### src/rtl/regfile_wr_scoreboard.sv
// Writeback decoder and pending-write scoreboard for a 2**ADDR_W entry register file.
// Produces a registered one-hot write enable plus read-operand hazard and WAW flags.
module regfile_wr_scoreboard #(
    parameter int ADDR_W   = 5,
    parameter int ZERO_REG = 31,
    parameter int ZERO_EN  = 1
) (
    input  logic                    clk,
    input  logic                    reset,
    input  logic                    wr_en,
    input  logic [ADDR_W-1:0]       wr_addr,
    output logic [(1<<ADDR_W)-1:0]  wr_sel,
    input  logic                    iss_valid,
    input  logic [ADDR_W-1:0]       iss_addr,
    input  logic [ADDR_W-1:0]       rd_addr_a,
    input  logic [ADDR_W-1:0]       rd_addr_b,
    output logic [(1<<ADDR_W)-1:0]  pend,
    output logic                    hazard_a,
    output logic                    hazard_b,
    output logic                    waw,
    output logic [ADDR_W:0]         pend_count
);

    localparam int NREG = 1 << ADDR_W;
    localparam logic [ADDR_W-1:0] ZERO_ADDR = ADDR_W'(ZERO_REG);

    logic [NREG-1:0] wr_sel_next;
    logic [NREG-1:0] set_vec;
    logic [NREG-1:0] clr_vec;
    logic [NREG-1:0] pend_next;

    // True when the address names the hardwired zero register and suppression is enabled.
    function automatic logic zsup(input logic [ADDR_W-1:0] addr);
        return (ZERO_EN != 0) && (addr == ZERO_ADDR);
    endfunction

    // NOTE: every always_comb output gets a default first so no path can infer a latch.
    always_comb begin
        wr_sel_next = '0;
        clr_vec     = '0;
        set_vec     = '0;
        if (wr_en) begin
            clr_vec[wr_addr] = 1'b1;
            if (!zsup(wr_addr)) begin
                wr_sel_next[wr_addr] = 1'b1;
            end
        end
        if (iss_valid && !zsup(iss_addr)) begin
            set_vec[iss_addr] = 1'b1;
        end
    end

    // Set beats clear: a new producer issuing while the old one writes back stays outstanding.
    assign pend_next = set_vec | (pend & ~clr_vec);

    // NOTE: sequential state uses non-blocking assignments so all flops update from pre-edge values.
    always_ff @(posedge clk) begin
        if (reset) begin
            wr_sel <= '0;
            pend   <= '0;
        end else begin
            wr_sel <= wr_sel_next;
            pend   <= pend_next;
        end
    end

    // A same-cycle writeback bypasses the hazard: the regfile writes before it is read.
    assign hazard_a = pend[rd_addr_a] && !(wr_en && (wr_addr == rd_addr_a)) && !zsup(rd_addr_a);
    assign hazard_b = pend[rd_addr_b] && !(wr_en && (wr_addr == rd_addr_b)) && !zsup(rd_addr_b);
    assign waw      = iss_valid && pend[iss_addr] && !zsup(iss_addr)
                      && !(wr_en && (wr_addr == iss_addr));

    always_comb begin
        pend_count = '0;
        for (int i = 0; i < NREG; i++) begin
            pend_count = pend_count + {{ADDR_W{1'b0}}, pend[i]};
        end
    end

endmodule

### config.mk
export PLATFORM = asap7
export DESIGN_NAME = regfile_wr_scoreboard
export DESIGN_NICKNAME = d
export VERILOG_FILES = /design/src/rtl/regfile_wr_scoreboard.sv
export SDC_FILE = /design/constraint.sdc
export NUM_CORES = 1
export LEC_CHECK = 0
export ABC_AREA = 0
export BUFFER_PORTS_ARGS = -buffer_cell BUFx2_ASAP7_75t_R
export CORE_MARGIN = 0.75
export CORE_UTILIZATION = 45
export CORNER = TC
export DETAILED_ROUTE_END_ITERATION = 6
export PLACE_DENSITY = 0.66
export SLEW_MARGIN = 40
export SYNTH_ARGS = -nofsm -noshare
export SYNTH_HDL_FRONTEND = slang
export SYNTH_SLANG_ARGS = --single-unit
### constraint.sdc
# times in ps, capacitances in fF
create_clock -name clk -period 1221 [get_ports clk]
set_clock_uncertainty 10 [all_clocks]
set_input_delay 122.1 -clock clk [delete_from_list [all_inputs] [get_ports clk]]
set_output_delay 122.1 -clock clk [all_outputs]
set_load 2 [all_outputs]
==> metrics.md, run 1 <==
| Metric | Value |
|---|---|
| Status | completed |
| Synth top cells by count | INVx1 (124), DFFHQNx1 (64), OA21x2 (48), AO21x1 (46), NAND2x1 (43) |
| PD cells | 1970 mW/mm^2 |
| Main synth FF type | DFFHQNx1 |
| Mean cell area of the mapped netlist | 0.112 sq um |
| Logic pwr share | 19.1% |
| Final wirelength | 1690 um |
| Input/output buffers | 96 |
| N_diodes | 0 |
| Final Setup Violations | 0 |
| M3 wire len | 771 um |
| Compound-Gate Fraction of Synth Area | 22.5% |
| Final core occ | 52.5% |
| Cts repair resizes | 0 |
| CTS Buf Count | 9 |
| Post-Syn Nets | 627 |
| FP Rows | 44 |
| FFs w/ async S/R, synth | 0% |
| Ranking of synthesized cells by area | DFFHQNx1 (29%), INVx1 (8.4%), FAx1 (7.9%) |
| Most numerous cell in the Yosys netlist | INVx1 |
| Iter 0 DRT Violations | 131 |
| Placed insts | 736 |
| Detail Route M4 WL | 209 um |
| Hold buffers post-CTS | 0 |
| Root buf cell | BUFx4 |
| Finished Layout Cells | 754 |
| Sequential share of power | 42.9% |
| Largest net degree at the start of global routing | 39 |
| Largest family of logic cells by synthesized area | simple AND/OR/NAND/NOR gates |
| Worst skew pair latency | 62 ps |
| Adder-cell area share of the yosys netlist | 8.27% |
| HP Start | pend[31] |
| Cell taking the most area after synthesis | DFFHQNx1 |
| Final hold viol count | 0 |
| Via density | 7.19 |
| Final worst-path cycle share | 76.6% |
| Chip Width | 13.5 um |
| Via Count | 5420 |
| Cell count after synthesis | 578 |
| Worst slack at placement | 353 ps |
| Worst path required time | 1089 ps |
| Dpl cell area | 72.2 sq um |
| H-tree lvl count | 3 |
| Share of cells above drive strength 1 | 38.3% |
| Core ar. | 142 sq um |
| Sequential element share of the synthesized area | 28.8% |
| Tmin final | 936 ps |
| Clock Pin Slew Worst Setup and Hold Paths | 23 ps |
| Worst setup SP type | register |
| Clock sinks | 64 |
| Tot Pwr | 0.148 mW |
| Global route total overflow | 0 |
| Setup Crit Path Kind | reg -> out |
| Final Cell Area | 74.8 sq um |
| Mapped cell area | 64.9 sq um |
| Wire per inst | 2.24 um |
| I/O Pins | 97 |
| Layout area overhead | 15.2% |
| #FFs+latches synth | 64 |
| Post-route setup TNS | 0 ps |
| Die area | 182 sq um |
| Xor/xnor cell area share of the yosys netlist | 4.20% |
| Yosys warnings | 1 |
| Max Cap Viol | 0 |
| RSZ-0062 raised after global routing | false |
| Worst setup margin | 285 ps |
| Die Y | 13.5 um |
| NumNets Final | 710 |
| Filler cell count | 793 |
| Worst vdd ir | 0.000665 V |
| Launch point of the worst reg-to-reg path | pend[30] |
| Static leakage | 72.6 nW |
| Synth unique cells | 29 |
| M2 WL | 645 um |
| Internal power | 0.106 mW |
| Hold Path Class | reg -> reg |
| Worst EP arrival | 804 ps |
| RePlAce Congestion | 0.603 |
| Crit path capture type | output pin |
| Number of global-route vias before repair | 4957 |
| Actual slew at the worst max-slew pin | 166 ps |
| Initial Util | 45.6% |
| Maximum root-to-sink buffer count | 2 |
| Min Hold Slack | 62.8 ps |
| Antenna Nets Post-Route | 0 |
| Final Max Tran Viols | 0 |
| Clk pwr share | 38.0% |
| Worst-path fanout max | 5 |
| Global-route wire length before repair | 2570 um |
| Worst R2R Setup Slack | 1057 ps |
| Yosys top cell area share | 28.8% |
| Fmax achieved | 1070 MHz |
| Worst slew margin | 48.2% |
| Net Sw Frac | 28.2% |
| Total GRT Usage | 11.5% |
| Simple logic cell fraction of the synthesized area | 24.3% |
| Sw power | 0.0416 mW |
| DR pass1 iterations | 4 |
| Detailed-route DRC error count | 0 |
| CTS tree | built |
| CP startpoint | pend[19] |
| Detailed Place HPWL | 1330 um |
| Post-CTS Repair Setup Buffers | 0 |
==> routing by layer <==
| layer | GRT usage [%] | vias to the layer above | share of wire, % |
|---|---|---|---|
| M1 | - | 1971 | - |
| M2 | 26.9 | 2914 | 38 |
| M3 | 21.9 | 446 | 46 |
| M4 | 3.95 | 87 | 12 |
| M5 | 3.53 | 2 | 3.8 |
| M6 | 0 | 0 | 0 |
| M7 | 0 | - | 0 |
==> cells in the final DEF, fill, tap and decap left out, drive strengths merged, types with 2 or more instances in the layout <==
master,count
AND2,33
AND3,23
AND4,8
AO21,46
AO22,2
AOI211,2
BUF,111
DFFHQN,64
FA,25
INV,128
MAJ,2
NAND2,43
NOR2,39
OA21,48
OA211,40
OR3,22
OR4,8
XNOR2,9
XOR2,8
==> final timing paths <==
path / endpoint / cells past startpoint
setup / recovery: pend_count[3] / 18
hold / removal: pend[31] / 1
setup reg to reg: pend[30] / 3
hold reg to reg: pend[31] / 1
==> area by class of cell <==
type / count / area [sq um] / share of cell area, %
inverters: 125 / 5.48 / 7.33
repair buffers: 98 / 7.38 / 9.87
clock inverters: 3 / 0.321 / 0.429
tie cells: 1 / 0.0437 / 0.0585
well taps: 88 / 2.57 / 3.43
flip-flops and latches: 64 / 18.7 / 25.0
multi-input cells: 362 / 38.4 / 51.4
clock buffers: 13 / 1.88 / 2.52
==> power groups by stage <==
stage / combinational [mW] / clock (mW) / sequential [mW]
final: 0.0282 / 0.0561 / 0.0633
after global routing: 0.0293 / 0.0583 / 0.0633
after CTS: 0.0277 / 0.0563 / 0.0633
after detailed placement: 0.0276 / 0 / 0.0659
after global placement: 0.0276 / 0 / 0.0659
after floorplan: 0.0226 / 0 / 0.0658
==> flip-flops by register name, summed over array words and instances, names as in the netlist <==
name,flops
wr_sel,32
pend,32
==> critical path, cell delays in order (launching register included) <==
cell	delay, ps
DFFHQNx1	72
INVx1	30
FAx1	62
FAx1	64
INVx1	19
FAx1	52
INVx1	22
FAx1	58
INVx1	21
FAx1	55
INVx1	20
FAx1	63
AND2x2	35
FAx1	26
INVx1	22
FAx1	32
XOR2x2	30
XNOR2x2	34
BUFx2	21
==> cell families after synthesis <==
kind of cell / after synthesis
other: 1
AO/OA/AOI/OAI: 141
buffers and inverters: 151
adder cells (fa/ha/maj): 27
XOR/XNOR: 17
flip-flops: 64
AND/OR/NAND/NOR: 177
Note: power is estimated with default switching activity, not from simulation.
==> inputs of run 2 (changes only) <==
PLACE_DENSITY = 0.69   (was 0.66)
clock period = 835 ps   (was 1221 ps; I/O delays follow)
==> metrics.md, run 2 (synthesized netlist as in run 1, its figures left out) <==
| Metric | Value |
|---|---|
| Status | finished with violations |
| Failing checks | setup timing |
| CTS Buf Count | 9 (unchanged) |
| Worst R2R Setup Slack | 661 ps (-396 ps) |
| Chip Width | 13.5 um (unchanged) |
| Placed insts | 743 (+0.95%) |
| Initial Util | 45.6% (unchanged) |
| Commonest non-fill, non-tap cell in the layout | INVx1 |
| Core ar. | 142 sq um (unchanged) |
| Top flop regs | pend (32), wr_sel (32) |
| Hold endpoint | wr_sel[30] |
| Final worst-path cycle share | 103% |
| Fmax achieved | 1160 MHz |
| Final Max Tran Viols | 0 (unchanged) |
| Number of global-route vias before repair | 5008 (+1.0%) |
| Reg-to-reg endpoint | pend[5] |
| Final Cell Area | 76.2 sq um (+2.0%) |
| Final hold viol count | 0 (unchanged) |
| Hold Path Class | in -> reg |
| Post-route setup TNS | -32.2 ps (-32.2 ps) |
| Final Setup Violations | 2 (+2) |
| Worst skew pair latency | 64 ps (+2 ps) |
| Global route total overflow | 0 (unchanged) |
| Worst path required time | 742 ps (-347 ps) |
| Sequential Area | 18.7 sq um (about the same) |
| Detailed-route DRC error count | 0 (unchanged) |
| Crit path capture type | output pin |
| Wire per inst | 2.19 um (-2.2%) |
| Area of the multi-input gates | 38.4 sq um (unchanged) |
| Worst setup SP type | register |
| Most frequent cells in the layout | INVx1 (115), BUFx2 (92), DFFHQNx1 (63) |
| M3 wire len | 808 um (+4.8%) |
| N_diodes | 0 (unchanged) |
| Clock Pin Slew Worst Setup and Hold Paths | 25 ps (+2 ps) |
| DR top layer | M6 |
| CTS tree | built |
| Setup Crit Path Kind | reg -> out |
| Die Y | 13.5 um (unchanged) |
| Tot Pwr | 0.198 mW (+34%) |
| Tmin final | 860 ps |
| Worst Reg-to-Reg Cells | 4 (+1) |
| FP Rows | 44 (unchanged) |
| Worst EP arrival | 766 ps (-37 ps) |
| PD cells | 2600 mW/mm^2 (+31%) |
| Detail Route M4 WL | 222 um (+6.2%) |
| Detailed Place HPWL | 1330 um (-0.11%) |
| Hold Path Stages | 2 (+1) |
| I/O Pins | 97 (unchanged) |
| Share of cells above drive strength 1 | 41.6% (+3.3 points) |
| Maximum root-to-sink buffer count | 2 (unchanged) |
| Root buf cell | BUFx4 |
| Die area | 182 sq um (unchanged) |
| Worst setup margin | -25.0 ps (-310 ps) |
| Max Cap Viol | 0 (unchanged) |
| DR pass1 iterations | 4 (unchanged) |
| Clock sinks | 64 (unchanged) |
| Actual slew at the worst max-slew pin | 186 ps (+20.2 ps) |
| NumNets Final | 731 (+3.0%) |
| HP Start | wr_addr[1] |
| H-tree lvl count | 3 (unchanged) |
| Worst vdd ir | 0.000983 V (+48%) |
| Filler cell count | 798 (+0.63%) |
| Layout area overhead | 17.5% |
| Via density | 7.17 (-0.30%) |
| Static leakage | 76.3 nW (+5.2%) |
| Worst slew margin | 41.9% (-6.3 points) |
| Total GRT Usage | 11.5% (-0.030 points) |
| Final core occ | 53.5% (+1.0 points) |
| RSZ-0062 raised after global routing | true |
| Iter 0 DRT Violations | 131 (unchanged) |
| Largest net degree at the start of global routing | 39 (unchanged) |
| Worst-path fanout max | 2 (-3) |
| Final wirelength | 1700 um (+0.47%) |
| Dpl cell area | 72.8 sq um (+0.85%) |
| Launch point of the worst reg-to-reg path | pend[5] |
| Global-route wire length before repair | 2570 um (+0.12%) |
| Input/output buffers | 96 (unchanged) |
| RePlAce Congestion | 0.604 (+0.15%) |
| Via Count | 5554 (+2.5%) |
| M2 WL | 603 um (-6.5%) |
| Finished Layout Cells | 775 (+2.8%) |
| Antenna Nets Post-Route | 0 (unchanged) |
run 2: cell count changes in the layout (fill, tap and decap cells not counted), sizes merged:
| cell | change |
|---|---|
| CKINVDC | +1 |
| BUF | +17 |
| INV | +3 |
run 2: how the worst max path moves through the flow:
stage                     startpoint       endpoint  slack, ps
after floorplan             pend[19]  pend_count[3]         63
after global placement      pend[17]  pend_count[3]         38
after detailed placement    pend[17]  pend_count[3]          9
after CTS                   pend[19]  pend_count[3]        -34
after global routing        pend[23]  pend_count[3]        -63
final                        pend[3]  pend_count[3]        -25
run 2: per-layer routing:
| metal | up-vias | global-route usage [%] |
|---|---|---|
| M1 | 2014 | - |
| M2 | 2964 | 26.3 |
| M3 | 493 | 22.8 |
| M5 | 2 | 3.23 |
| M7 | - | 0 |
| M6 | 0 | 0 |
| M4 | 81 | 3.55 |
run 2: layout make-up:
cell class	count	share of cell area, %
Tap cell	88	3.37
Timing Repair Buffer	119	12.0
Clock buffer	9	1.20
Multi-Input combinational cell	362	50.4
Tie cell	1	0.0574
Clock inverter	7	1.15
Inverter	125	7.36
Sequential cell	64	24.5
run 2: report_power, final:
part           switching (mW)  total [mW]  internal, mW
logic                  0.0236      0.0427        0.0190
registers            0.000919      0.0923        0.0913
clock network          0.0387      0.0629        0.0242
total                  0.0632       0.198         0.135
run 2: critical path, cell delays in order, from the launching register on:
cell      delay, ps
DFFHQNx1         60
INVx2            15
FAx1             75
FAx1             55
INVx1            21
FAx1             51
INVx1            21
FAx1             58
INVx1            19
FAx1             51
INVx1            20
FAx1             59
AND2x2           33
FAx1             26
INVx1            20
FAx1             32
XOR2x2           31
XNOR2x2          36
BUFx6f           17
run 2: what timing repair did:
action | in CTS | in global routing
gates resized for setup | 11 | 4
setup buffers | 6 | 10
gates cloned | 0 | 0
hold buffers | 0 | 0
endpoints found under the setup margin | 4 | 4
pin swaps | 13 | 7
run 2: per-stage QoR:
step	setup slack [ps]	hold slack, ps
after CTS	-34.5	38.1
after floorplan	63.0	52.8
after detailed placement	9.37	65.9
final	-25.0	39.4
after global placement	38.0	66.5
after global routing	-62.9	36.6
==> inputs of run 3 (changes only) <==
CORE_UTILIZATION = 49   (was 45)
HOLD_SLACK_MARGIN = 5.0   (was unset)
PLACE_DENSITY = 0.74   (was 0.69)
==> metrics.md, run 3 (synthesized netlist as in run 1, its figures left out) <==
| Metric | Value |
|---|---|
| Filler cell count | 718 (-10%) |
| Actual slew at the worst max-slew pin | 157 ps (-28.9 ps) |
| Setup Crit Path Kind | reg -> out |
| Worst setup margin | -30.2 ps (-5.21 ps) |
| N_diodes | 0 (unchanged) |
| Number of global-route vias before repair | 4921 (-1.7%) |
| Worst Reg-to-Reg Cells | 4 (unchanged) |
| Hold Path Class | in -> reg |
| Detailed-route DRC error count | 0 (unchanged) |
| Most frequent CP cell | FAx1 |
| Final core occ | 58.8% (+5.2 points) |
| Hold buffers post-CTS | 0 (unchanged) |
| Chip Width | 13.0 um (-3.7%) |
| Commonest non-fill, non-tap cell in the layout | INVx1 |
| Slowest-stage cell, CP | FAx1 |
| Hold endpoint | wr_sel[30] |
| Hold Path Stages | 2 (unchanged) |
| CTS tree | built |
| Most frequent cells in the layout | INVx1 (118), BUFx2 (92), DFFHQNx1 (64) |
| I/O Pins | 97 (unchanged) |
| Worst skew pair latency | 62 ps (-2 ps) |
| Worst setup SP type | register |
| Area of the multi-input gates | 38.4 sq um (unchanged) |
| Total GRT Usage | 11.8% (+0.29 points) |
| Worst vdd ir | 0.00148 V (+51%) |
| RePlAce Congestion | 0.606 (+0.28%) |
| Final Setup Violations | 3 (+1) |
| M4 Use GR | 3.42% (-0.13 points) |
| Root buf cell | BUFx4 |
| Max Cap Viol | 0 (unchanged) |
| CP max stage delay | 69 ps (-6 ps) |
| CTS Buf Count | 9 (unchanged) |
| Final worst-path cycle share | 104% (+0.62 points) |
| Die area | 169 sq um (-7.3%) |
| GRT busiest layer | M2 |
| Static leakage | 77.2 nW (+1.2%) |
| FP Rows | 42 (-4.5%) |
| Layout area overhead | 18.1% |
| Die Y | 13.0 um (-3.7%) |
| CP startpoint | pend[21] |
| HP Start | wr_addr[1] |
| Final hold viol count | 0 (unchanged) |
| Worst path cell trace | INVx2, FAx1, FAx1, INVx1, FAx1, INVx1, FAx1, INVx1, FAx1, INVx1, FAx1, AND2x2, FAx1, INVx1, FAx1, XOR2x2, XNOR2x2, BUFx3 |
| Global-route wire length before repair | 2450 um (-4.6%) |
| Detailed Place HPWL | 1280 um (-3.6%) |
| Clock sinks | 64 (unchanged) |
| Share of cells above drive strength 1 | 40.9% (-0.75 points) |
| Failing checks | setup timing |
| Wire per inst | 2.12 um (-3.3%) |
| RSZ-0062 raised after global routing | true |
| Sequential Area | 18.7 sq um (about the same) |
| Tmin final | 865 ps (+5.21 ps) |
| Worst slew margin | 50.9% (+9.0 points) |
| Crit path capture type | output pin |
| Crit path max-delay family | adder cells |
| Reg-to-reg endpoint | pend[5] |
| Via Count | 5477 (-1.4%) |
| H-tree lvl count | 3 (unchanged) |
| Iter 0 DRT Violations | 110 (-16%) |
| Launch point of the worst reg-to-reg path | pend[5] |
| Final wirelength | 1630 um (-4.0%) |
| Final Max Tran Viols | 0 (unchanged) |
| Status | finished with violations |
| Worst path required time | 742 ps (about the same) |
| Worst EP arrival | 772 ps (+5 ps) |
| Antenna Nets Post-Route | 0 (unchanged) |
| Initial Util | 49.8% (+4.2 points) |
| M3 GRT Util | 23.1% (+0.32 points) |
| Top flop regs | pend (32), wr_sel (32) |
| Worst slack at placement | 9.40 ps (+0.0336 ps) |
| DR pass1 iterations | 4 (unchanged) |
| Core ar. | 130 sq um (-8.4%) |
| Input/output buffers | 96 (unchanged) |
| PD cells | 2910 mW/mm^2 (+12%) |
| Maximum root-to-sink buffer count | 2 (unchanged) |
| NumNets Final | 729 (-0.27%) |
| CP bufs+invs | 7 (unchanged) |
| Worst R2R Setup Slack | 667 ps (+6 ps) |
| Worst-path fanout max | 2 (unchanged) |
| Fmax achieved | 1160 MHz (-0.60%) |
| Via density | 7.12 (-0.62%) |
| Clock Pin Slew Worst Setup and Hold Paths | 24 ps (about the same) |
| Largest net degree at the start of global routing | 39 (unchanged) |
| Global route total overflow | 0 (unchanged) |
| M2 Usage GRT | 27.1% (+0.80 points) |
## run 3: cell types whose count changed in the layout (fill, tap and decap cells not counted), moves of 2 or more
cell    before  now
INVx2       10    7
BUFx3       26   23
INVx1      115  118
INVx5        4    1
BUFx24       0    2
## run 3: worst max-delay path by stage
stage               cells past startpoint            end  slack [ps]
floorplan                              17  pend_count[3]          63
global placement                       18  pend_count[3]          38
detailed placement                     18  pend_count[3]           9
CTS                                    18  pend_count[3]         -38
global route                           18  pend_count[3]         -68
finish                                 18  pend_count[3]         -30
## run 3: per-stage QoR
step	instance area (sq um)	TNS, ps	power [mW]	hold slack, ps	instances
CTS	75.6	-72.3	0.222	38.1	760
detailed placement	72.8	0	0.136	60.2	740
global route	76.6	-199	0.228	37.1	769
floorplan	64.9	0	0.129	52.8	578
global placement	72.8	0	0.136	60.8	740
finish	76.6	-45.1	0.223	40.0	769
## run 3: routing by layer
layer	part of all wire [%]	wire (um)
M7	0	0
M5	4.5	73
M2	33	538
M6	0	0
M3	47	762
M4	16	258
## run 3: layout make-up
cell class	instances	share of cell area [%]
clock buffers	13	2.76
clock inverters	3	0.380
inverters	125	7.27
multi-input cells	362	50.1
flip-flops and latches	64	24.3
well taps	84	3.20
tie cells	1	0.0571
repair buffers	117	11.9
## run 3: repair_timing
| item | CTS | global route |
|---|---|---|
| setup buffers | 4 | 7 |
| resized for setup | 7 | 3 |
| pin swaps | 9 | 12 |
| gates cloned | 0 | 0 |
| setup endpoints to repair | 4 | 4 |
## run 3: report_power, final
part / switching, mW / internal, mW / total (mW)
clock network: 0.0364 / 0.0523 / 0.0887
logic: 0.0233 / 0.0188 / 0.0422
registers: 0.000926 / 0.0914 / 0.0923
